--- src/rtl/interp_pkg.sv ---
// Shared types and elaboration helpers for the interpolate upsampler.
package interp_pkg;

    typedef enum logic {
        EMPTY = 1'b0,
        RUN   = 1'b1
    } interp_state_t;

    function automatic int phase_w(input int l);
        return $clog2(l);
    endfunction

    function automatic bit is_pow2_ge2(input int l);
        return (l >= 2) && ((l & (l - 1)) == 0);
    endfunction

endpackage

--- src/rtl/interp_lerp.sv ---
// Combinational linear interpolation y = a + floor((b - a) * k / L).
// Only instantiated by interpolate when INTERP_LINEAR_EN is defined.
module interp_lerp
    import interp_pkg::*;
#(
    parameter int WIDTH         = 16,
    parameter int INTERP_FACTOR = 4
) (
    input  logic signed [WIDTH-1:0]                   a,
    input  logic signed [WIDTH-1:0]                   b,
    input  logic        [phase_w(INTERP_FACTOR)-1:0]  k,
    output logic signed [WIDTH-1:0]                   y
);

    localparam int KW = phase_w(INTERP_FACTOR);
    localparam int PW = WIDTH + 1 + KW;

    logic signed [PW-1:0] a_x;
    logic signed [PW-1:0] diff_x;
    logic signed [PW-1:0] k_x;
    logic signed [PW-1:0] prod;

    assign a_x    = PW'(a);
    assign diff_x = PW'(b) - PW'(a);
    assign k_x    = PW'(k);
    assign prod   = diff_x * k_x;

    // The result always lies between a and b, so the truncation is lossless.
    assign y = WIDTH'(a_x + (prod >>> KW));

endmodule

--- src/rtl/interpolate.sv ---
// Upsampler: one low-rate input becomes INTERP_FACTOR outputs, one per out_tick.
// Define INTERP_LINEAR_EN for linear interpolation; otherwise zero-order hold.
module interpolate
    import interp_pkg::*;
#(
    parameter int INTERP_FACTOR = 4,
    parameter int WIDTH         = 16
) (
    input  logic                    clk,
    input  logic                    rst_n,
    input  logic                    valid_in,
    input  logic signed [WIDTH-1:0] data_in,
    output logic                    ready_in,
    input  logic                    out_tick,
    output logic                    valid_out,
    output logic signed [WIDTH-1:0] data_out,
    output logic                    underrun
);

    localparam int KW = phase_w(INTERP_FACTOR);

    generate
        if (!is_pow2_ge2(INTERP_FACTOR)) begin : g_bad_factor
            $error("interpolate: INTERP_FACTOR must be a power of two >= 2");
        end
    endgenerate

    interp_state_t           state_q, state_d;
    logic [KW-1:0]           k_q, k_d;
    logic signed [WIDTH-1:0] a_q, a_d;
    logic signed [WIDTH-1:0] b_q, b_d;
    logic signed [WIDTH-1:0] nxt_q, nxt_d;
    logic                    nxt_full_q, nxt_full_d;
    logic                    valid_out_q, valid_out_d;
    logic signed [WIDTH-1:0] data_out_q, data_out_d;
    logic                    underrun_q, underrun_d;
    logic signed [WIDTH-1:0] interp_y;
    logic                    consume;
    logic                    accept;

`ifdef INTERP_LINEAR_EN
    interp_lerp #(
        .WIDTH         (WIDTH),
        .INTERP_FACTOR (INTERP_FACTOR)
    ) u_lerp (
        .a (a_q),
        .b (b_q),
        .k (k_q),
        .y (interp_y)
    );
`else
    assign interp_y = a_q;
`endif

    // Handshake: the buffer frees up in the very cycle it is consumed.
    assign consume  = out_tick && (state_q == RUN) && (k_q == '0) && nxt_full_q;
    assign ready_in = rst_n && (!nxt_full_q || consume);
    assign accept   = valid_in && ready_in;

    always_ff @(posedge clk) begin
        if (!rst_n) begin
            state_q <= EMPTY;
        end else begin
            state_q <= state_d;
        end
    end

    always_comb begin
        state_d = state_q;
        if (accept) begin
            state_d = RUN;
        end
    end

    always_comb begin
        k_d         = k_q;
        a_d         = a_q;
        b_d         = b_q;
        nxt_d       = nxt_q;
        nxt_full_d  = nxt_full_q;
        valid_out_d = 1'b0;
        data_out_d  = data_out_q;
        underrun_d  = 1'b0;

        if (accept) begin
            nxt_d      = data_in;
            nxt_full_d = 1'b1;
        end else if (consume) begin
            nxt_full_d = 1'b0;
        end

        if ((state_q == RUN) && out_tick) begin
            valid_out_d = 1'b1;
            if (k_q == '0) begin
                // Segment boundary: emit the old end point, then advance if fed.
                data_out_d = b_q;
                if (nxt_full_q) begin
                    a_d = b_q;
                    b_d = nxt_q;
                    k_d = KW'(1);
                end else begin
                    underrun_d = 1'b1;
                end
            end else begin
                data_out_d = interp_y;
                k_d        = k_q + KW'(1);
            end
        end
    end

    always_ff @(posedge clk) begin
        if (!rst_n) begin
            k_q         <= '0;
            a_q         <= '0;
            b_q         <= '0;
            nxt_q       <= '0;
            nxt_full_q  <= 1'b0;
            valid_out_q <= 1'b0;
            data_out_q  <= '0;
            underrun_q  <= 1'b0;
        end else begin
            k_q         <= k_d;
            a_q         <= a_d;
            b_q         <= b_d;
            nxt_q       <= nxt_d;
            nxt_full_q  <= nxt_full_d;
            valid_out_q <= valid_out_d;
            data_out_q  <= data_out_d;
            underrun_q  <= underrun_d;
        end
    end

    assign valid_out = valid_out_q;
    assign data_out  = data_out_q;
    assign underrun  = underrun_q;

endmodule

--- config.mk ---
export PLATFORM = ihp-sg13g2
export DESIGN_NAME = interpolate
export DESIGN_NICKNAME = d
export VERILOG_FILES = /design/src/rtl/interp_pkg.sv /design/src/rtl/interp_lerp.sv /design/src/rtl/interpolate.sv
export SDC_FILE = /design/constraint.sdc
export NUM_CORES = 1
export LEC_CHECK = 0
export ABC_AREA = 0
export BUFFER_PORTS_ARGS = -buffer_cell sg13g2_buf_2
export CAP_MARGIN = 20
export CORE_MARGIN = 25
export CORE_UTILIZATION = 55
export DETAILED_ROUTE_END_ITERATION = 7
export PLACE_DENSITY = 0.83
export SYNTH_ARGS = -nofsm -noshare
export SYNTH_HDL_FRONTEND = slang
export SYNTH_HIERARCHICAL = 1
export SYNTH_SLANG_ARGS = --single-unit
--- constraint.sdc ---
create_clock -name clk -period 2.5 [get_ports clk]
set_input_delay 0.5 -clock clk [delete_from_list [all_inputs] [get_ports clk]]
set_output_delay 0.5 -clock clk [all_outputs]
set_load 0.05 [all_outputs]
==> results.py, run 1 <==
metrics = {
    "synthesis": {
        "syn_area_sq_mm": 0.00678,
        "yosysWarnings": 3,
        "seq_area_frac_synth_pct": 50.6,
        "synth_cell_types": 23,
        "syn_inst": 401,
        "synth_seq_cells": 70,
        "synthMuxAreaShare_pct": 12.8,
        "synth_comb_area_leader": "simple AND/OR/NAND/NOR gates",
        "synth_compound_area_share_pct": 9.52,
        "synth_xor_area_share_pct": 0.428,
        "synth_area_per_cell_sq_um": 16.9,
        "yosys.area_share.simple_pct": 19.2,
    },
    "drt": {
        "drt-total-wl_mm": 11.5,
        "ant_nets": 0,
        "drtIter0Drc": 237,
        "wire_per_inst_microns": 21.0,
        "dr.pass1.iters": 4,
        "detailroute.via_count": 3014,
        "drc": 0,
        "via_per_inst": 5.53,
    },
    "floorplanning": {
        "num_tap_cells": 0,
        "die_w_microns": 161,
        "dieArea_sq_mm": 0.0259,
        "core_area_sq_mm": 0.0117,
        "start_util_pct": 58.0,
        "fp.dieH_microns": 161,
        "rows": 28,
        "num_io_pins": 39,
    },
    "global_route": {
        "antenna_found_initial": 0,
        "grt_pass1_vias": 3067,
        "grt_use_total_pct": 6.41,
        "grt_first_pass_wirelength_mm": 18.9,
        "grt_max_degree": 17,
        "overflow": 0,
    },
    "run": {
        "drv_cap": 0,
    },
    "critical_path": {
        "arrival_ns": 1.22,
        "reg2regPathDepth": 4,
        "crit_path_top_delay_cell": "or2_1",
        "cp_cell_sequence": "or2_1, o21ai_1, and2_1, buf_2",
        "critPathMaxStageDelay_ns": 0.24,
        "end_kind": "output port",
        "cp-start-kind": "flop",
        "critical_path_required_ns": 2.00,
        "cp_max_fo": 8,
        "crit_type": "reg2out",
        "reg2reg_setup_slack_ns": 1.23,
    },
    "sta": {
        "grt_setup_unrepaired": "false",
        "finalCritPeriodShare_pct": 68.7,
        "relSlewSlack_pct": 86.1,
        "worst_pin_slew_ns": 0.348,
        "finalClockSkew_ns": 0.00621,
        "drv_fanout": 1,
        "setup-violations-final": 0,
        "post-route-min-period_ns": 1.72,
        "max_freq_mhz": 582,
        "finalHoldViolations": 0,
        "tns_ns": 0,
        "maxSlewViolCount": 0,
    },
    "power": {
        "p_leak_nw": 263,
        "p_total_mw": 2.56,
        "ir_worst_vdd_uv": 3060,
        "p_per_area_mw_per_mm2": 316,
    },
    "cts": {
        "clockBufferDepth": 2,
        "cts_tree": "done",
        "cts_root_buf": "buf_4",
        "cts_setup_buffers": 0,
        "clock-sinks": 70,
        "hold_buffers": 0,
        "cts_max_level": 4,
        "ctsResizeCount": 0,
        "clk-insertion-delay-late_ns": 0.33,
        "path_clk_slew_ns": 0.03,
        "cts_made_buffers": 17,
    },
    "placement": {
        "dpl.hpwl_mm": 8.95,
        "numPlacedInstances": 518,
        "gp_congestion": 0.486,
        "port_buffers": 38,
    },
    "cells_and_area": {
        "fin_cells": 545,
        "drive_above_1_share_pct": 10.5,
        "fin_nets": 557,
        "diodes": 0,
        "area_growth_pct": 19.5,
    },
    "hold_path": {
        "hold_class": "reg2reg",
        "whs_path_depth": 2,
    },
    "outcome": {
        "status": "finished, violations left",
        "failed_checks": "max-fanout violations",
    },
}
-- per-stage QoR --
step           util [%]  hold slack [ns]  setup WS, ns  area, sq um
2_1_floorplan         -            0.281         0.834         7280
6_report           69.3            0.310         0.782         8100
4_1_cts            69.3            0.311         0.777         8100
3_3_place_gp       65.5            0.296         0.928         7660
3_5_place_dp       65.5            0.302         0.888         7660
5_1_grt            69.3            0.336         0.696         8100
-- state kept, by name, summed over array words and instances, names as in the netlist, 2 cells and up --
name,count
a_q,16
b_q,16
data_out,16
k_q,2
nxt_q,16
-- synth_stat cells --
library cell	n	share of area, %
and3_1	16	3.0
inv_2	1	0.11
inv_1	34	2.7
buf_2	12	1.6
dfrbpq_1	70	51
nand2_1	1	0.11
nand3_1	18	2.4
nor2_1	36	3.9
a22oi_1	16	2.6
o21ai_1	34	4.5
nor2b_1	16	2.1
buf_4	3	0.64
nand4_1	16	2.6
xnor2_1	1	0.21
nor4_1	1	0.16
tiehi	1	0.11
nor2_2	1	0.16
buf_1	21	2.2
xor2_1	1	0.21
and2_1	35	4.7
a21oi_1	18	2.4
or2_1	1	0.13
mux2_1	48	13
-- per-layer routing --
layer	vias up	wire, microns	GRT usage [%]
Metal2	1314	5840	16.2
Metal5	-	0	0
Metal4	0	360	0
Metal3	76	5250	10.1
Metal1	1624	-	-
-- kinds of logic (layout without fill, tap and decap cells) --
kind of cell              after synthesis  in the layout
AOI/OAI and AO/OA                      68             68
xor gates and xnor gates                2              2
buffers and inverters                  71            146
DFF                                    70             70
muxes                                  48             48
other                                   1             70
and+or+nand+nor                       141            141
-- final timing paths --
kind                               from       end
worst max-delay path             k_q[0]  ready_in
worst min-delay path            state_q   state_q
worst max register to register   k_q[0]    a_q[3]
worst min register to register  state_q   state_q
-- cells in the final DEF (no fill, tap or decap), drive strengths merged, types with 16 or more instances in the layout --
cell type / synthesis / final
mux2: 48 / 48
buf: 36 / 101
a22oi: 16 / 16
and2: 35 / 35
nor2: 37 / 37
dfrbpq: 70 / 70
nand3: 18 / 18
tiehi: 1 / 70
a21oi: 18 / 18
and3: 16 / 16
inv: 35 / 45
nand4: 16 / 16
o21ai: 34 / 34
nor2b: 16 / 16
-- power breakdown --
group | switching, mW | internal, mW
registers | 0.0123 | 1.57
logic | 0.118 | 0.0664
clock network | 0.305 | 0.494
total | 0.435 | 2.13
-- cell type report --
type                       count  area, sq um
timing repair buffer          84          679
multi-input combinational    259         2850
clock buffer                  17          392
clock inverter                10         54.4
inverter                      35          192
fill                         578         3580
tie                           70          508
sequential                    70         3430
-- worst max-delay path: cells and delay by family, from the launching register on --
kind / cells / cell delay [ns]
compound gates: 1 / 0.16
buf+inv: 1 / 0.15
flops: 1 / 0.22
simple gates: 2 / 0.36
Note: power is estimated with default switching activity, not from simulation.
==> inputs of run 2 (changes only) <==
--- a/config.mk
+++ b/config.mk
@@ -9,9 +9,9 @@
 export BUFFER_PORTS_ARGS = -buffer_cell sg13g2_buf_2
 export CAP_MARGIN = 20
 export CORE_MARGIN = 25
-export CORE_UTILIZATION = 55
+export CORE_UTILIZATION = 53
 export DETAILED_ROUTE_END_ITERATION = 7
-export PLACE_DENSITY = 0.83
+export PLACE_DENSITY = 0.84
 export SYNTH_ARGS = -nofsm -noshare
 export SYNTH_HDL_FRONTEND = slang
 export SYNTH_HIERARCHICAL = 1
==> constraint.sdc (replaced) <==
create_clock -name clk -period 1.4 [get_ports clk]
set_input_delay 0.28 -clock clk [delete_from_list [all_inputs] [get_ports clk]]
set_output_delay 0.28 -clock clk [all_outputs]
set_load 0.05 [all_outputs]
==> run 2 against run 1 <==
  * Wire length grew 1.4%
  * Global-route usage is 0.12 points lower
  * The run still ends with max-fanout violations unresolved
  * Hold slack lost 0.12 ns
  * Clock power rose by 80%
  * Total power rose by 79%
==> results.py, run 2 (synthesis gave the netlist of run 1 again) <==
metrics = {
    "outcome": {
        "status": "finished, violations left",
        "failed_checks": "max-fanout violations",
    },
    "global_route": {
        "use_metal4_pct": 0,
        "use_metal2_pct": 16.2,
        "antenna_found_initial": 0,
        "use_metal3_pct": 9.67,
        "grt_max_degree": 17,
        "grt_use_total_pct": 6.29,
        "grt_busiest_layer": "Metal2",
        "overflow": 0,
        "grt_first_pass_wirelength_mm": 18.9,
        "grt_pass1_vias": 3113,
    },
    "sta": {
        "grt_setup_unrepaired": "false",
        "worst_pin_slew_ns": 0.226,
        "setup-violations-final": 0,
        "finalCritPeriodShare_pct": 94.8,
        "drv_fanout": 1,
        "finalHoldViolations": 0,
        "maxSlewViolCount": 0,
        "relSlewSlack_pct": 91.0,
        "post-route-min-period_ns": 1.33,
        "tns_ns": 0,
        "finalClockSkew_ns": 0.00627,
        "max_freq_mhz": 753,
    },
    "floorplanning": {
        "dieArea_sq_mm": 0.0266,
        "die_w_microns": 163,
        "fp.dieH_microns": 163,
        "rows": 29,
        "start_util_pct": 55.1,
        "core_area_sq_mm": 0.0123,
        "num_io_pins": 39,
        "num_tap_cells": 0,
    },
    "drt": {
        "via_per_inst": 5.42,
        "drtIter0Drc": 179,
        "dr.pass1.iters": 4,
        "detailroute.via_count": 3001,
        "ant_nets": 0,
        "drc": 0,
        "wire_per_inst_microns": 21.0,
        "drt-total-wl_mm": 11.6,
    },
    "critical_path": {
        "critical-path-top-delay-family": "simple AND/OR/NAND/NOR gates",
        "critical_path_required_ns": 1.12,
        "crit_type": "reg2out",
        "arrival_ns": 1.05,
        "cp-start-kind": "flop",
        "critPathMaxStageDelay_ns": 0.20,
        "crit_path_top_delay_cell": "dfrbpq_1",
        "cp_num_buf_inv": 1,
        "cp_cell_sequence": "or2_2, o21ai_1, and2_1, buf_4",
        "cp_max_fo": 3,
        "end_kind": "output port",
    },
    "cells_and_area": {
        "design_area_sq_mm": 0.00818,
        "drive_above_1_share_pct": 10.6,
        "area_growth_pct": 20.6,
        "fin_cells": 554,
        "fin_nets": 566,
        "diodes": 0,
        "finalCoreUtilization_pct": 66.4,
        "layout_common_cells": "dfrbpq_1 (70), tiehi (70), buf_1 (55)",
        "final.fill_count": 603,
    },
    "power": {
        "p_per_area_mw_per_mm2": 562,
        "p_total_mw": 4.59,
        "ir_worst_vdd_uv": 5910,
        "p_leak_nw": 303,
    },
    "placement": {
        "numPlacedInstances": 525,
        "gp_congestion": 0.484,
        "dpl.hpwl_mm": 8.87,
        "port_buffers": 38,
        "dpl_cell_area_sq_mm": 0.00771,
    },
    "cts": {
        "clock-sinks": 70,
        "cts_root_buf": "buf_4",
        "cts_tree": "done",
        "clk-insertion-delay-late_ns": 0.34,
        "cts_made_buffers": 17,
        "clockBufferDepth": 2,
        "cts_max_level": 4,
        "path_clk_slew_ns": 0.03,
    },
    "run": {
        "drv_cap": 0,
    },
    "hold_path": {
        "hold_class": "in2reg",
    },
}
-- run 2: cell count changes in the layout (fill, tap and decap cells not counted), sizes merged --
cell  before  now
buf      101  110
-- run 2: through the flow --
step | setup slack (ns) | hold WS (ns)
final | 0.0721 | 0.190
after global routing | 0.00105 | 0.198
after CTS | 0.0134 | 0.179
after detailed placement | 0.104 | 0.310
after global placement | 0.151 | 0.295
after floorplan | 0.174 | 0.281
-- run 2: final cells by class --
type / count / area [sq um] / share of cell area (%)
Clock buffer: 17 / 392 / 4.79
Clock inverter: 10 / 54.4 / 0.665
Inverter: 35 / 192 / 2.35
Multi-Input combinational cell: 259 / 2850 / 34.9
Sequential cell: 70 / 3430 / 41.9
Tie cell: 70 / 508 / 6.21
Timing Repair Buffer: 93 / 749 / 9.16
-- run 2: power breakdown --
group | total (mW) | internal (mW) | switching, mW
logic | 0.337 | 0.123 | 0.214
registers | 2.82 | 2.80 | 0.0227
clock network | 1.44 | 0.882 | 0.554
total | 4.59 | 3.80 | 0.791
-- run 2: worst paths after layout --
kind / depth (start not counted) / startpoint / slack, ns / to
max reg2reg: 4 / state_q / 0.22 / a_q[6]
min reg2reg: 2 / state_q / 0.33 / state_q
max: 4 / k_q[1] / 0.07 / ready_in
min: 3 / valid_in / 0.19 / nxt_q[15]
-- run 2: what timing repair did --
action,in CTS,in global routing
setup buffers,1,1
gates cloned,0,0
resized for setup,2,1
pin swaps,1,2
hold buffers,0,0
endpoints found under the setup margin,1,1
-- run 2: per-layer routing --
layer / vias up / wire, microns
Metal1: 1646 / -
Metal2: 1297 / 6220
Metal3: 58 / 5110
Metal4: 0 / 273
Metal5: - / 0
-- run 2: worst register-to-register path, stage by stage, from the launching register on --
cell and delay (ns):
dfrbpq_1 0.22, and2_1 0.18, nand3_1 0.25, buf_1 0.24
mux2_1 0.18
==> inputs of run 3 (changes only) <==
--- a/config.mk
+++ b/config.mk
@@ -6,8 +6,9 @@
 export NUM_CORES = 1
 export LEC_CHECK = 0
 export ABC_AREA = 0
-export BUFFER_PORTS_ARGS = -buffer_cell sg13g2_buf_2
+export BUFFER_PORTS_ARGS = -buffer_cell sg13g2_buf_4
 export CAP_MARGIN = 20
+export CORE_ASPECT_RATIO = 0.9
 export CORE_MARGIN = 25
 export CORE_UTILIZATION = 53
 export DETAILED_ROUTE_END_ITERATION = 7
==> run 3 against run 2 <==
  * The run still ends with max-fanout violations unresolved
  * Non-clock buffer count rose by 20
  * Clock power barely moved
  * Combinational power grew 14%
  * Sequential share of layout area shrank 1.8 points
  * Clock-buffer cell count stayed put
  * Sequential power hardly changed
==> results.py, run 3 (synthesis gave the netlist of run 1 again) <==
metrics = {
    "global_route": {
        "grt_use_total_pct": 6.72,
        "grt_max_degree": 17,
        "grt_pass1_vias": 3194,
        "antenna_found_initial": 0,
        "overflow": 0,
        "grt_first_pass_wirelength_mm": 20.2,
    },
    "cts": {
        "clk-insertion-delay-late_ns": 0.33,
        "clockBufferDepth": 2,
        "hold_buffers": 0,
        "cts_root_buf": "buf_4",
        "clock-sinks": 70,
        "cts_max_level": 4,
        "cts_made_buffers": 17,
        "cts_tree": "done",
        "path_clk_slew_ns": 0.03,
    },
    "power": {
        "clkPwrFrac_pct": 30.8,
        "seqPwrFrac_pct": 60.9,
        "ir_worst_vdd_uv": 8620,
        "p_leak_nw": 303,
        "pwr-share-comb_pct": 8.3,
        "power.share.switching_pct": 17.2,
        "p_int_mw": 3.84,
        "p_switching_uw": 795,
        "p_per_area_mw_per_mm2": 542,
    },
    "outcome": {
        "failed_checks": "max-fanout violations",
        "status": "finished, violations left",
    },
    "floorplanning": {
        "num_tap_cells": 0,
        "dieArea_sq_mm": 0.0266,
        "num_io_pins": 39,
        "die_w_microns": 169,
        "core_area_sq_mm": 0.0125,
        "fp.dieH_microns": 157,
        "start_util_pct": 54.0,
        "rows": 28,
    },
    "cells_and_area": {
        "fin_nets": 586,
        "area_growth_pct": 26.1,
        "drive_above_1_share_pct": 11.5,
        "layout_common_cells": "tiehi (70), buf_1 (70), dfrbpq_1 (68)",
        "diodes": 0,
    },
    "placement": {
        "gp_congestion": 0.481,
        "port_buffers": 38,
        "place_ws_ns": 0.190,
        "dpl.hpwl_mm": 9.47,
    },
    "drt": {
        "drt-total-wl_mm": 12.7,
        "ant_nets": 0,
        "drc": 0,
        "detailroute.via_count": 3173,
        "drtIter0Drc": 223,
        "wire_per_inst_microns": 22.1,
        "via_per_inst": 5.53,
        "dr.pass1.iters": 4,
    },
    "sta": {
        "finalClockSkew_ns": 0.00566,
        "post-route-min-period_ns": 1.39,
        "drv_fanout": 1,
        "finalHoldViolations": 0,
        "worst_slack_ns": 0.00976,
        "max_freq_mhz": 719,
        "setup-violations-final": 0,
        "relSlewSlack_pct": 90.7,
        "maxSlewViolCount": 0,
        "worst_pin_slew_ns": 0.234,
        "finalCritPeriodShare_pct": 99.3,
        "tns_ns": 0,
        "grt_setup_unrepaired": "true",
    },
    "critical_path": {
        "cp_num_cells": 5,
        "cp_max_fo": 3,
        "end_kind": "output port",
        "cp_cell_sequence": "or2_1, o21ai_1, buf_1, and2_1, buf_8",
        "reg2regPathDepth": 13,
        "arrival_ns": 1.11,
        "crit_path_top_delay_cell": "dfrbpq_2",
        "critical_path_required_ns": 1.12,
        "critPathMaxStageDelay_ns": 0.19,
        "cp_num_buf_inv": 2,
        "critical-path-top-delay-family": "simple AND/OR/NAND/NOR gates",
        "cp-start-kind": "flop",
        "crit_type": "reg2out",
    },
    "hold_path": {
        "hold_class": "in2reg",
        "whs_path_depth": 3,
    },
    "run": {
        "drv_cap": 0,
    },
}
-- run 3: final timing paths --
check,startpoint,end,slack [ns]
setup / recovery,k_q[0],ready_in,0.01
hold reg to reg,data_out[4],data_out[4],0.33
hold / removal,valid_in,nxt_q[14],0.16
setup reg to reg,k_q[0],nxt_full_q,0.07
-- run 3: through the flow --
step                      instance area (sq um)  utilization, %  hold slack, ns  power, mW  cells
after floorplan                            7280               -           0.281       3.08    470
after global placement                     7950            63.3           0.298       3.20    529
after detailed placement                   7950            63.3           0.311       3.21    529
after CTS                                  8480            67.6           0.149       4.64    568
after global routing                       8550            68.1           0.151       4.78    574
final                                      8550            68.1           0.158       4.63    574
-- run 3: area by class of cell --
type	instances	area, sq um
multi-input combinational	259	2860
timing repair buffer	113	1110
tie	70	508
inverter	35	192
clock buffer	17	392
fill	599	4000
sequential	70	3430
clock inverter	10	54.4
-- run 3: power groups by stage --
stage / Combinational, mW / Sequential [mW] / Clock (mW)
after floorplan: 0.194 / 2.89 / 0
after global placement: 0.349 / 2.85 / 0
after detailed placement: 0.359 / 2.85 / 0
after CTS: 0.371 / 2.82 / 1.45
after global routing: 0.419 / 2.83 / 1.53
final: 0.383 / 2.82 / 1.43
-- run 3: tightest hold or removal path, stage by stage --
cell and delay, ns:
buf_4 0.07, nand4_1 0.04, nand3_1 0.06
-- run 3: layer usage --
layer   routed length [microns]  GRT usage (%)
Metal2                     6740           18.0
Metal4                      657          0.277
Metal5                        5              0
Metal3                     5260           9.67
-- run 3: repair_timing --
item,in CTS,in global routing
setup endpoints to repair,1,2
pin swaps,2,2
gates resized for setup,0,8
setup buffers,12,7
